===== config.mk =====
export PLATFORM = asap7
export DESIGN_NAME = dotp_block_scheduler
export DESIGN_NICKNAME = d
export VERILOG_FILES = /design/src/rtl/flaf_pkg.sv /design/src/rtl/DelayNUnit.sv /design/src/rtl/dotp_block_scheduler.sv
export SDC_FILE = /design/constraint.sdc
export NUM_CORES = 1
export LEC_CHECK = 0
export ABC_AREA = 1
export BUFFER_PORTS_ARGS = -buffer_cell BUFx2_ASAP7_75t_R
export CORE_MARGIN = 2
export CORE_UTILIZATION = 59
export CORNER = WC
export DETAILED_ROUTE_END_ITERATION = 10
export HOLD_SLACK_MARGIN = 8.0
export PLACE_DENSITY = 0.83
export SLEW_MARGIN = 20
export SYNTH_ARGS = -nofsm -noshare
export SYNTH_HDL_FRONTEND = slang
export SYNTH_SLANG_ARGS = --single-unit

===== constraint.sdc =====
# times in ps, capacitances in fF
create_clock -name clk -period 570 [get_ports clk]
set_input_delay 28.5 -clock clk [delete_from_list [all_inputs] [get_ports clk]]
set_output_delay 28.5 -clock clk [all_outputs]
set_load 0.5 [all_outputs]

===== src/rtl/flaf_pkg.sv =====
// flaf_pkg: shared definitions for the FLAF dot-product scheduling slice.
// Holds the scheduler FSM state encoding, clog2-based width helpers for the
// block-index and block-count ports, and the default dot-product unit latency.
package flaf_pkg;

  typedef enum logic [1:0] {
    S_IDLE  = 2'd0,
    S_ISSUE = 2'd1,
    S_DRAIN = 2'd2,
    S_DONE  = 2'd3
  } sched_state_t;

  // Block index width; never narrower than one bit so a single-block
  // configuration still has a port.
  function automatic int addr_w(input int nblk_max);
    return (nblk_max > 1) ? $clog2(nblk_max) : 1;
  endfunction

  // Block-count width; must be able to hold nblk_max itself.
  function automatic int nblk_w(input int nblk_max);
    return $clog2(nblk_max + 1);
  endfunction

  // The adder tree sums all LEN products combinationally and registers once.
  function automatic int tree_lat(input int len);
    return (len > 1) ? 1 : 0;
  endfunction

  localparam int LEN_DEF      = 8;
  localparam int NBLK_MAX_DEF = 4;
  // Multiplier register + adder tree + output retiming register.
  localparam int DOTP_LAT_DEF = 2 + tree_lat(LEN_DEF);

endpackage


===== src/rtl/DelayNUnit.sv =====
// DelayNUnit: W-bit wide, N-cycle delay line (shift register) with a
// synchronous active-high clear.
// Ports:
//   clk   - rising-edge clock
//   reset - synchronous clear of every stage
//   din   - value entering the line
//   dout  - din delayed by N cycles
module DelayNUnit #(
  parameter int W = 1,
  parameter int N = 1
) (
  input  logic         clk,
  input  logic         reset,
  input  logic [W-1:0] din,
  output logic [W-1:0] dout
);

  logic [N-1:0][W-1:0] sr;

  if (N == 1) begin : g_one
    always_ff @(posedge clk) begin
      if (reset) sr <= '0;
      else       sr[0] <= din;
    end
  end else begin : g_many
    always_ff @(posedge clk) begin
      if (reset) sr <= '0;
      else       sr <= {sr[N-2:0], din};
    end
  end

  assign dout = sr[N-1];

endmodule


===== src/rtl/dotp_block_scheduler.sv =====
// dotp_block_scheduler: time-multiplexes one pipelined LEN-wide dot-product
// unit over up to NBLK_MAX operand blocks, one block per cycle, and
// accumulates the returned partial sums into a single WIDTH-bit result.
// Ports:
//   clk, reset - clock and synchronous active-high reset
//   start      - job request, only looked at in IDLE
//   nblk       - blocks in the job (clamped to NBLK_MAX), sampled with start
//   dotp_in    - dot-product unit output, DOTP_LAT cycles behind blk_addr
//   issue      - blk_addr carries a valid block this cycle
//   blk_addr   - operand block index to the operand muxes (0 when idle)
//   busy       - job in progress, acceptance through done inclusive
//   done       - one-cycle pulse, acc_out valid from this cycle
//   acc_out    - final wrap-around sum, held until the next done
module dotp_block_scheduler
  import flaf_pkg::*;
#(
  parameter int WIDTH    = 16,
  parameter int QP       = 12,
  parameter int LEN      = LEN_DEF,
  parameter int NBLK_MAX = NBLK_MAX_DEF,
  parameter int DOTP_LAT = 2 + tree_lat(LEN)
) (
  input  logic                        clk,
  input  logic                        reset,
  input  logic                        start,
  input  logic [nblk_w(NBLK_MAX)-1:0] nblk,
  input  logic [WIDTH-1:0]            dotp_in,
  output logic                        issue,
  output logic [addr_w(NBLK_MAX)-1:0] blk_addr,
  output logic                        busy,
  output logic                        done,
  output logic [WIDTH-1:0]            acc_out
);

  localparam int AW = addr_w(NBLK_MAX);
  localparam int NW = nblk_w(NBLK_MAX);

  // QP only documents the number format; the sum is a plain wrap-around add.
  if (QP < 0 || QP >= WIDTH || NBLK_MAX < 1 || DOTP_LAT < 1) begin : g_bad_params
    $error("dotp_block_scheduler: unsupported parameter combination");
  end

  sched_state_t      state, state_nx;
  logic [AW-1:0]     last_addr;
  logic [NW-1:0]     nblk_clamp;
  logic [NW-1:0]     pend;
  logic [WIDTH-1:0]  acc, acc_nx;
  logic              tag_out;
  logic              accept;
  logic              last_blk;
  logic              drained;

  // Tag pipe: marks which dotp_in cycles belong to an issued block.
  DelayNUnit #(1, DOTP_LAT) u_tag_pipe (
    .clk   (clk),
    .reset (reset),
    .din   (issue),
    .dout  (tag_out)
  );

  assign issue = (state == S_ISSUE);
  assign busy  = (state != S_IDLE);
  assign done  = (state == S_DONE);

  assign accept     = (state == S_IDLE) && start;
  assign nblk_clamp = (nblk > NW'(NBLK_MAX)) ? NW'(NBLK_MAX) : nblk;
  assign last_blk   = (blk_addr == last_addr);
  assign acc_nx     = tag_out ? (acc + dotp_in) : acc;

  // pend counts issued blocks whose result has not yet been summed. The job
  // is complete once the only outstanding result is the one arriving now, so
  // DONE is entered on the same edge that absorbs the final partial sum.
  assign drained = (pend == '0) || ((pend == NW'(1)) && tag_out);

  always_comb begin
    state_nx = state;
    case (state)
      S_IDLE:  if (start) state_nx = (nblk == '0) ? S_DONE : S_ISSUE;
      S_ISSUE: if (last_blk) state_nx = S_DRAIN;
      S_DRAIN: if (drained) state_nx = S_DONE;
      S_DONE:  state_nx = S_IDLE;
      default: state_nx = S_IDLE;
    endcase
  end

  always_ff @(posedge clk) begin
    if (reset) begin
      state     <= S_IDLE;
      blk_addr  <= '0;
      last_addr <= '0;
      pend      <= '0;
      acc       <= '0;
      acc_out   <= '0;
    end else begin
      state    <= state_nx;
      acc      <= accept ? '0 : acc_nx;
      blk_addr <= (issue && !last_blk) ? blk_addr + AW'(1) : '0;

      if (accept) last_addr <= AW'(nblk_clamp - NW'(1));

      case ({issue, tag_out})
        2'b10:   pend <= pend + NW'(1);
        2'b01:   pend <= pend - NW'(1);
        default: pend <= pend;
      endcase

      // acc_out must include the partial sum absorbed on this same edge; a
      // zero-block job reports zero regardless of the previous accumulator.
      if (state_nx == S_DONE) acc_out <= accept ? '0 : acc_nx;
    end
  end

endmodule


== Yosys cells after proc, flatten, opt, wreduce, memory -nomap -nowiden ==
Cells that the tools add are included.

* Register bits: 44
* Output and inout port bits: 21

* Add/subtract/negate cells: 5
* Magnitude comparators: 1
* Equal/unequal tests: 8
* Bitwise gates (word level): 1
* Multiplexer cells: 9
* Reduce and logical (&&, ||, !) cells: 11

{| class="wikitable"
|+ Operator list
! cell !! number
|-
| $mux W16 || 2
|-
| $add A16 B16 Y16 || 1
|-
| $mux W2 || 5
|-
| $eq A2 B2 Y1 const B || 4
|-
| $pmux W2 S4 || 1
|-
| $logic_not A3 Y1 || 2
|-
| $pmux W3 S2 || 1
|-
| $eq A2 B1 Y1 const B || 2
|-
| $reduce_bool A2 Y1 || 2
|-
| $add A3 B1 Y3 const B || 1
|-
| $eq A3 B1 Y1 const B || 1
|-
| $gt A3 B3 Y1 const B || 1
|-
| $logic_and A1 B1 Y1 || 3
|-
| $sub A3 B1 Y3 const B || 1
|-
| $add A2 B1 Y2 const B || 1
|-
| $eq A2 B2 Y1 || 1
|-
| $logic_not A2 Y1 || 1
|-
| $reduce_or A2 Y1 || 1
|-
| $sub A2 B1 Y2 const B || 1
|-
| $logic_not A1 Y1 || 1
|-
| $logic_or A1 B1 Y1 || 1
|-
| $not A1 Y1 || 1
|}

== Longest topological paths before layout ==
Gate-level depths: netlist (run 1).

* Word-level depth: 6
* Depth in mapped cells: 11
* Depth with buffers taken out: 11

== Hierarchy ==
Synthesis (run 1) repeated with hierarchy kept, for this count alone.

* Cells, all modules: 374
* Area, all modules: 44.265 um2

{| class="wikitable"
|+ By module, submodules not included
! module !! area each (um2) !! cells an instance !! instances
|-
| dotp_block_scheduler || 43.040 || 366 || 1
|-
| DelayNUnit || 1.225 || 8 || 1
|}

== Worst setup path before layout (run 1) ==
Ideal clock, no wire load.

* Path kind: flip-flop to flip-flop
* From: register acc[1]
* To: register acc_out[12]
* Arrival: 386.3 ps
* Setup slack: 153.7 ps
* Path buffers: 0
* Data required time: 540.0 ps
* Cell stages (with the launch flop): 11
* Library setup time: 30.0 ps
* Clock period less this slack: 416.3 ps
* Cell sequence: DFFHQNx1 INVx1 FAx1 INVx1 NAND2x1 AOI21x1 NAND3x1 NAND2x1 AND2x2 OAI21x1 AOI21x1

* Cells in the longest elaborated chain, start to end: 3

{| class="wikitable"
|+ RTL lines
! item !! line !! RTL
|-
| start, declared || dotp_block_scheduler.sv:47 || <nowiki>logic [WIDTH-1:0] acc, acc_nx;</nowiki>
|-
| start signal, assigned || dotp_block_scheduler.sv:96 || <nowiki>acc <= accept ? '0 : acc_nx;</nowiki>
|-
| $add A16 B16 Y16 || dotp_block_scheduler.sv:68 || <nowiki>assign acc_nx = tag_out ? (acc + dotp_in) : acc;</nowiki>
|-
| $mux W16 || dotp_block_scheduler.sv:68 ||
|-
| $mux W16 || dotp_block_scheduler.sv:109 || <nowiki>if (state_nx == S_DONE) acc_out <= accept ? '0 : acc_nx;</nowiki>
|-
| end signal, assigned || dotp_block_scheduler.sv:109 ||
|-
| end, declared || dotp_block_scheduler.sv:32 || <nowiki>output logic [WIDTH-1:0] acc_out</nowiki>
|}

No other way between the ends.
A chain may end at the register's enable or synchronous reset.

== Worst setup path after layout (run 1) ==
* From: register state[1]
* To: register acc_out[1]

* Cells in the longest elaborated chain, start to end: 3

{| class="wikitable"
|+ RTL lines
! item !! line !! RTL
|-
| start, declared || dotp_block_scheduler.sv:43 || <nowiki>sched_state_t state, state_nx;</nowiki>
|-
| start signal, assigned || dotp_block_scheduler.sv:95 || <nowiki>state <= state_nx;</nowiki>
|-
| $eq A2 B2 Y1, or another cell as far along || dotp_block_scheduler.sv:77 || <nowiki>case (state)</nowiki>
|-
| $pmux W2 S4 or $logic_and A1 B1 Y1 (tied branches) || dotp_block_scheduler.sv:77, dotp_block_scheduler.sv:65 ||
|-
| $eq A2 B2 Y1 or $mux W16 (tied branches) || dotp_block_scheduler.sv:109 ||
|}

Several ways; a longest one is shown, not always the timed one.

==> flow_summary_export.csv, run 1 <==
group,metric,value,unit
job,maxCapViolations,0,
route,wire_per_inst,1.60,um
setup_path,worst_setup_path_end_kind,"flip-flop",
final_layout,antennaDiodeCount,0,
run_status,outcome,"finished, final reports clean",
setup_path,critPathKind,"flip-flop to flip-flop",
global_routing,grt_use_m2,12.6,%
clock_network,cts_root_buffer,"BUFx2",
route,dr.pass1.iters,4,
clock_network,cts_setup_buffers,0,
final_layout,final_common_cell,"INVx1",
place,portBuffers,42,
sta,fin_crit_sh,86.6,%
clock_network,htreeDepth,2,
clock_network,clkLatencyLatePin,83,ps
final_layout,fin_nets,464,
sta,slew_headroom,41.8,%
logic_synthesis,ys_warn_count,1,
final_layout,syn_to_final_growth,11.0,%
setup_path,slowest_stage,"DFFHQNx1",
sta,setup_viol,0,
setup_path,crit_chain,"NAND2x2 > NOR2x2 > INVx2 > OA21x2 > AOI22x1 > BUFx6f > INVx3 > OAI21x1 > AOI21x1",
final_layout,drive_above_1_share,28.1,%
global_routing,m4_usage,1.85,%
route,dr_total_vias,3159,
power,ir_worst_vdd,1190,uV
final_layout,multiInputGateArea,29.0,sq um
die,die_area,165,sq um
final_layout,n_fill_cell,428,
logic_synthesis,syn_avg_cell_area,0.118,sq um
sta,finalMaxSlewViolations,0,
sta,skew,9.50,ps
clock_network,clockBufferDepth,2,
logic_synthesis,syn_area,46.3,sq um
sta,hold_viol,0,
sta,tightest_slew,186,ps
die,die-width,12.9,um
sta,holdWs,25.4,ps
final_layout,final_cell_area,51.4,sq um
sta,rsz0062_at_grt,"no",
logic_synthesis,synth_cells,393,
global_routing,grt_max_degree,29,
die,fp.dieH,12.9,um
global_routing,m3_usage,13.0,%
sta,fin_crit,494,ps
clock_network,cts.clk_slew.worst_paths,61,ps
route,vias_per_cell,6.24,
power,p_per_area,3630,nW/um^2
logic_synthesis,synth_seq_cells,44,
place,gp_congestion,0.575,
route,drc,0,
die,rows,32,
route,drt_iter0_drc,44,
route,routed_wirelength,810,um
logic_synthesis,yosysSeqAreaShare,27.7,%
setup_path,worstPathArrival,555,ps
die,start_util,60.9,%
power,p_leak,623,nW
global_routing,grt.busiest_layer,"M3",
die,core,76.0,sq um
global_routing,grt_pass1_wl,1330,um
global_routing,global_route.usage.total,6.03,%
setup_path,worstSetupStartpointType,"flip-flop",
clock_network,cts_tree,"done",
logic_synthesis,yosysUniqueCellTypes,27,
min_path,hold_path.class,"primary input to flip-flop",
global_routing,grt_overflow,0,
place,dp_hpwl,681,um
setup_path,critPathMaxStageDelay,129,ps
clock_network,numClockSinks,44,
clock_network,cts_buffers,5,
sta,setup_tns,0,ps
place,placed_area,50.3,sq um
final_layout,mostFrequentLayoutCells,"INVx1 (65), BUFx2 (58), NOR2x1 (57)",
route,antenna_left,0,
sta,timing.fmax,2030,MHz
logic_synthesis,synth_nets,416,
global_routing,grt_pass1_vias,3060,
die,ioPinCount,43,
setup_path,critPathMaxFanout,28,
setup_path,required,631,ps
final_layout,seqCellArea,12.8,sq um
-- cell families after synthesis --
kind of cell | after synthesis | synth area share [%]
xor gates and xnor gates | 28 | 9.70
AOI/OAI and AO/OA | 125 | 30.6
and+or+nand+nor | 113 | 21.9
adders and majority gates | 1 | 0.441
buffers and inverters | 82 | 9.61
DFF | 44 | 27.7
-- synthesized netlist by cell type --
library cell	number	share of area, %
OR3x1	3	0.57
FAx1	1	0.44
INVx1	66	6.2
INVx2	2	0.25
AND2x2	15	2.8
NAND2x2	1	0.32
AOI22x1	2	0.63
BUFx12f	1	0.57
XOR2x2	24	8.3
OAI21x1	43	11
BUFx6f	3	0.95
BUFx3	1	0.19
NAND3x1	2	0.69
NOR2x1	57	11
AO32x1	1	0.25
AOI21x1	46	12
XNOR2x2	4	1.4
BUFx2	8	1.3
DFFHQNx1	44	28
NOR2x2	1	0.32
AO21x1	17	3.2
OAI22x1	1	0.32
AOI221x1	2	0.88
AND3x1	7	1.3
OA21x2	13	2.9
NAND2x1	27	5.1
INVx3	1	0.16
-- where the power goes --
group | total (mW) | switching (mW) | internal [mW]
sequential | 0.0901 | 0.00465 | 0.0853
clock | 0.0323 | 0.0233 | 0.00898
combinational | 0.0640 | 0.0360 | 0.0275
-- critical path, delay by kind of cell, from the launching register on --
kind / cells / cell delay, ps
buffers and inverters: 3 / 138
DFF: 1 / 129
AOI/OAI and AO/OA: 4 / 118
and+or+nand+nor: 2 / 84
-- registers in the layout, indices dropped and copies added, names as in the netlist --
register,cells
acc_out,16
pend,3
blk_addr,2
last_addr,2
state,2
acc,16
u_tag_pipe.sr,2
u_tag_pipe.dout,1
-- timing repair --
item | 4_1_cts | 5_1_grt
endpoints found under the hold margin | 12 | 0
hold buffers | 7 | 0
gates resized for setup | 0 | 0
-- layer usage --
layer,up-vias,wire [um]
M1,1336,-
M2,1660,309
M3,132,404
M4,31,67
M5,0,29
M6,0,0
M7,-,0
-- cell type report --
class,instances,share of cell area [%]
multi-input combinational,267,56.4
sequential,44,25.0
clock inverter,3,0.426
tap,64,3.63
clock buffer,5,0.709
inverter,69,6.02
timing repair buffer,54,7.80
-- worst paths after layout --
path	startpoint	end	slack [ps]	cells past startpoint
worst min-delay path	dotp_in[15]	acc[15]$_SDFF_PP0_	25	5
worst max-delay path	state[1]$_SDFF_PP0_	acc_out[1]$_SDFFE_PP0P_	76	9
worst min register to register	u_tag_pipe.sr[0]$_SDFF_PP0_	u_tag_pipe.sr[1]$_SDFF_PP0_	69	1
worst max register to register	state[1]$_SDFF_PP0_	acc_out[1]$_SDFFE_PP0P_	76	9
-- stage by stage --
stage / setup WS, ps / power [mW] / util, % / instances
finish: 76.4 / 0.186 / 67.6 / 506
global route: 55.5 / 0.194 / 67.6 / 506
CTS: 75.3 / 0.188 / 67.6 / 506
detailed placement: 84.5 / 0.157 / 66.1 / 491
global placement: 96.5 / 0.156 / 66.1 / 491
floorplan: 154 / 0.145 / - / 393
Note: power is estimated with default switching activity, not from simulation.
==> run 2: changes to the inputs <==
--- a/config.mk
+++ b/config.mk
@@ -7,11 +7,12 @@
 export LEC_CHECK = 0
 export ABC_AREA = 1
 export BUFFER_PORTS_ARGS = -buffer_cell BUFx2_ASAP7_75t_R
-export CORE_MARGIN = 2
+export CORE_MARGIN = 0.75
 export CORE_UTILIZATION = 59
 export CORNER = WC
 export DETAILED_ROUTE_END_ITERATION = 10
 export HOLD_SLACK_MARGIN = 8.0
+export MAX_ROUTING_LAYER = M5
 export PLACE_DENSITY = 0.83
 export SLEW_MARGIN = 20
 export SYNTH_ARGS = -nofsm -noshare
==> run 2 against run 1 <==
Compared with the run above:
- critical path type unchanged
- register-to-register slack better by 3 ps
- clock skew rose by 1.6 ps
- via count up 2.9%
- die area down 35%
- sequential share of layout area shrank 0.22 points
- clock-buffer cell count grew 1
- routed wire length shrank 3.3%
- worst hold slack worse by 6.6 ps
- global-route usage increased by 6.2 points
- critical endpoint is now acc_out[15]$_SDFFE_PP0P_
- total power increased by 9.0%
==> flow_summary_export.csv, run 2 (synthesis results as in run 1) <==
group,metric,value,unit
run_status,outcome,"finished, final reports clean",
setup_path,cp-startpoint,"state[1]$_SDFF_PP0_",
clock_network,cts.clk_slew.worst_paths,68,ps
sta,timing.fmax,2040,MHz
route,antenna_left,0,
route,drc,0,
die,die-width,10.4,um
clock_network,cts_root_buffer,"BUFx2",
sta,tightest_slew,207,ps
sta,fin_crit_sh,86.1,%
setup_path,reg2reg_depth,8,
place,portBuffers,42,
clock_network,cts_tree,"done",
power,p_per_area,3920,nW/um^2
route,drt_iter0_drc,39,
clock_network,hold_buffers,5,
clock_network,cts_resized,0,
final_layout,mostFrequentLayoutCells,"INVx1 (65), BUFx2 (59), NOR2x1 (57)",
global_routing,grt_pass1_wl,1360,um
clock_network,cts_buffers,5,
min_path,hp-start,"dotp_in[15]",
global_routing,grt_pass1_vias,3175,
sta,setup_tns,0,ps
route,wl_m3,385,um
place,gp_congestion,0.673,
job,maxCapViolations,0,
clock_network,clkLatencyLatePin,87,ps
setup_path,worst_setup_path_end_kind,"flip-flop",
route,vias_per_cell,6.41,
route,routed-wl-m4,53,um
die,core,76.0,sq um
power,ir_worst_vdd,1300,uV
final_layout,fin_nets,465,
final_layout,reg.largest.list,"acc x16, acc_out x16, pend x3",
place,post-place-cells,493,
clock_network,cts_setup_buffers,0,
route,dr.pass1.iters,2,
sta,finalMaxSlewViolations,0,
sta,skew,11.1,ps
final_layout,multiInputGateArea,29.0,sq um
clock_network,numClockSinks,44,
global_routing,global_route.usage.total,12.2,%
route,routed_wirelength,783,um
setup_path,critPathMaxFanout,16,
setup_path,worstSetupStartpointType,"flip-flop",
setup_path,worstPathArrival,553,ps
sta,hold_viol,0,
die,ioPinCount,43,
setup_path,required,632,ps
die,die_area,107,sq um
setup_path,regToRegStartpoint,"state[1]$_SDFF_PP0_",
min_path,hold_depth,5,
route,highest_layer,"M5",
route,wl_m2,320,um
final_layout,fin_util,68.2,%
final_layout,n_fill_cell,419,
final_layout,seqCellArea,12.8,sq um
sta,fin_crit,491,ps
route,dr_total_vias,3251,
die,start_util,60.9,%
final_layout,finalNonFillerCells,507,
final_layout,drive_above_1_share,28.2,%
min_path,hold_path.class,"primary input to flip-flop",
global_routing,grt_overflow,0,
sta,setup_viol,0,
sta,rsz0062_at_grt,"no",
setup_path,r2r_end,"acc_out[15]$_SDFFE_PP0P_",
global_routing,grt_max_degree,24,
die,fp.dieH,10.4,um
final_layout,antennaDiodeCount,0,
route,wire_per_inst,1.54,um
final_layout,syn_to_final_growth,12.0,%
power,p_leak,635,nW
clock_network,htreeDepth,2,
die,rows,32,
setup_path,critPathKind,"flip-flop to flip-flop",
final_layout,final_common_cell,"INVx1",
setup_path,rrSetupSlack,79,ps
sta,slew_headroom,35.4,%
clock_network,clockBufferDepth,2,
min_path,hold_end,"acc[15]$_SDFF_PP0_",
place,dp_hpwl,644,um
run 2: changes by cell type in the layout (fill, tap and decap cells not counted), sizes merged:
cell,before,now
BUF,59,61
INV,72,71
run 2: layout make-up:
class	instances	area share [%]
Clock inverter	2	0.366
Clock buffer	6	1.55
Timing Repair Buffer	55	7.82
Tap cell	64	3.60
Sequential cell	44	24.8
Inverter	69	5.96
Multi-Input combinational cell	267	55.9
run 2: worst max-delay path, stage by stage (launching register included):
cell	delay (ps)
DFFHQNx1	132
NAND2x2	30
NOR2x2	39
INVx2	23
OA21x2	45
AOI22x1	63
BUFx5	81
OAI21x1	27
AOI21x1	25
run 2: routing by layer:
layer	track usage [%]	vias up
M3	19.3	140
M7	-	-
M4	1.56	32
M1	-	1339
M2	22.0	1740
M5	2.60	0
M6	-	0
run 2: how the worst max path moves through the flow:
stage / end / cells past startpoint
finish: acc_out[15]$_SDFFE_PP0P_ / 8
global route: acc_out[15]$_SDFFE_PP0P_ / 8
CTS: acc_out[15]$_SDFFE_PP0P_ / 8
detailed placement: acc_out[15]$_SDFFE_PP0P_ / 8
global placement: acc_out[13]$_SDFFE_PP0P_ / 8
floorplan: acc_out[12]$_SDFFE_PP0P_ / 10
run 2: where the power goes:
group / switching, mW / internal, mW / total, mW
Combinational: 0.0361 / 0.0281 / 0.0648
Clock: 0.0256 / 0.0227 / 0.0483
Sequential: 0.00467 / 0.0854 / 0.0902
Total: 0.0664 / 0.136 / 0.203
run 2: per-stage QoR:
stage / cell area [sq um] / total power [mW] / setup slack, ps / hold slack (ps)
2_1_floorplan: 46.3 / 0.145 / 154 / 30.4
3_3_place_gp: 50.4 / 0.156 / 105 / 60.9
3_5_place_dp: 50.4 / 0.157 / 93.7 / 61.4
4_1_cts: 51.8 / 0.204 / 79.9 / 8.17
5_1_grt: 51.8 / 0.210 / 56.1 / 15.2
6_report: 51.8 / 0.203 / 79.3 / 18.8
==> run 3: changes to the inputs <==
--- a/config.mk
+++ b/config.mk
@@ -12,7 +12,6 @@
 export CORNER = WC
 export DETAILED_ROUTE_END_ITERATION = 10
 export HOLD_SLACK_MARGIN = 8.0
-export MAX_ROUTING_LAYER = M5
 export PLACE_DENSITY = 0.83
 export SLEW_MARGIN = 20
 export SYNTH_ARGS = -nofsm -noshare
==> run 3 against run 2 <==
Compared with the run above:
- non-clock buffer count down 1
- combinational power fell by 0.8%
- total power decreased by 6.6%
- cell area is 0.79% lower
- flip-flop and latch count unchanged
- routed wire length fell by 2.9%
- worst setup slack better by 4.5 ps
- die area stayed put
- utilization decreased by 0.54 points
- largest cell class unchanged
==> flow_summary_export.csv, run 3 (synthesis results as in run 1) <==
group,metric,value,unit
route,wire_per_inst,1.50,um
power,p_per_area,3690,nW/um^2
final_layout,reg.largest.list,"acc x16, acc_out x16, pend x3",
die,die_area,107,sq um
sta,skew,9.61,ps
power,p_leak,625,nW
final_layout,final_common_cell,"INVx1",
place,dp_hpwl,634,um
final_layout,syn_to_final_growth,11.1,%
clock_network,numClockSinks,44,
sta,setup_tns,0,ps
final_layout,antennaDiodeCount,0,
clock_network,cts_tree,"done",
route,dr_total_vias,3184,
clock_network,cts_setup_buffers,0,
sta,tightest_slew,198,ps
final_layout,mostFrequentLayoutCells,"INVx1 (65), BUFx2 (58), NOR2x1 (57)",
clock_network,cts.clk_slew.worst_paths,61,ps
setup_path,critPathMaxFanout,16,
setup_path,worstSetupStartpointType,"flip-flop",
power,ir_worst_vdd,1320,uV
sta,fin_crit_sh,85.3,%
setup_path,worst_setup_path_end_kind,"flip-flop",
min_path,hold_depth,4,
setup_path,worstPathArrival,548,ps
die,die-width,10.4,um
sta,holdWs,12.6,ps
clock_network,cts_root_buffer,"BUFx2",
sta,rsz0062_at_grt,"no",
sta,timing.fmax,2060,MHz
sta,fin_crit,486,ps
global_routing,grt_max_degree,24,
clock_network,clkLatencyLatePin,84,ps
global_routing,global_route.usage.total,9.04,%
die,fp.dieH,10.4,um
route,vias_per_cell,6.29,
final_layout,multiInputGateArea,29.0,sq um
die,core,76.0,sq um
setup_path,critPathKind,"flip-flop to flip-flop",
final_layout,final_cell_area,51.4,sq um
clock_network,htreeDepth,2,
final_layout,fin_nets,464,
sta,hold_viol,0,
route,routed_wirelength,760,um
setup_path,cp-startpoint,"state[1]$_SDFF_PP0_",
final_layout,n_fill_cell,412,
die,rows,32,
job,maxCapViolations,0,
run_status,outcome,"finished, final reports clean",
power,total_power,0.190,mW
die,ioPinCount,43,
route,drt_iter0_drc,33,
sta,setup_viol,0,
clock_network,cts_buffers,5,
route,antenna_left,0,
clock_network,clockBufferDepth,2,
final_layout,drive_above_1_share,28.1,%
global_routing,grt_pass1_wl,1290,um
route,drc,0,
die,start_util,60.9,%
setup_path,regToRegStartpoint,"state[1]$_SDFF_PP0_",
setup_path,reg2reg_depth,8,
setup_path,required,632,ps
min_path,hold_path.class,"primary input to flip-flop",
place,placed_area,50.4,sq um
sta,slew_headroom,38.2,%
sta,finalMaxSlewViolations,0,
global_routing,grt_pass1_vias,3081,
final_layout,seqCellArea,12.8,sq um
min_path,hp-start,"nblk[2]",
route,dr.pass1.iters,3,
place,portBuffers,42,
global_routing,grt_overflow,0,
place,gp_congestion,0.624,
## run 3: changes by cell type in the layout (fill, tap and decap cells not counted), sizes merged
cell  previous run  this run
BUF             61        60
## run 3: stage by stage
stage                     instances  util [%]  setup slack (ps)
after CTS                       506      67.6              86.2
final                           506      67.6              83.8
after detailed placement        493      66.3              95.8
after floorplan                 393         -               154
after global placement          493      66.3               105
after global routing            506      67.6              60.3
## run 3: power breakdown
| part | internal [mW] | switching [mW] |
|---|---|---|
| Combinational | 0.0281 | 0.0358 |
| Sequential | 0.0853 | 0.00463 |
| Clock | 0.0112 | 0.0243 |
| Total | 0.125 | 0.0647 |
## run 3: final timing paths
check | slack [ps] | endpoint
setup / recovery | 84 | acc_out[13]$_SDFFE_PP0P_
hold / removal | 13 | state[1]$_SDFF_PP0_
setup reg to reg | 84 | acc_out[13]$_SDFFE_PP0P_
hold reg to reg | 72 | u_tag_pipe.dout$_SDFF_PP0_
## run 3: per-layer routing
metal / global-route usage, % / routed length [um] / vias to the layer above
M7: 0 / 0 / -
M6: 0 / 0 / 0
M5: 2.37 / 21 / 0
M4: 2.12 / 68 / 32
M3: 18.3 / 376 / 160
M2: 20.9 / 294 / 1656
M1: - / - / 1336
## run 3: cell type report
type	count	area share, %
Multi-Input combinational cell	267	56.4
Sequential cell	44	25.0
Timing Repair Buffer	54	7.74
Inverter	69	6.01
Tap cell	64	3.63
Clock buffer	6	0.936
Clock inverter	2	0.340
## run 3: what timing repair did
action                                 CTS  global route
endpoints found under the hold margin    2             0
hold buffers                             5             0
setup endpoints to repair                0             0
gates resized for setup                  0             0
## run 3: worst max-delay path: stages, from the launching register on
cell and delay, ps:
DFFHQNx1 129, NAND2x2 30, NOR2x2 40, INVx2 23
OA21x2 45, AOI22x1 64, BUFx5 81, OAI21x1 25
AOI21x1 25
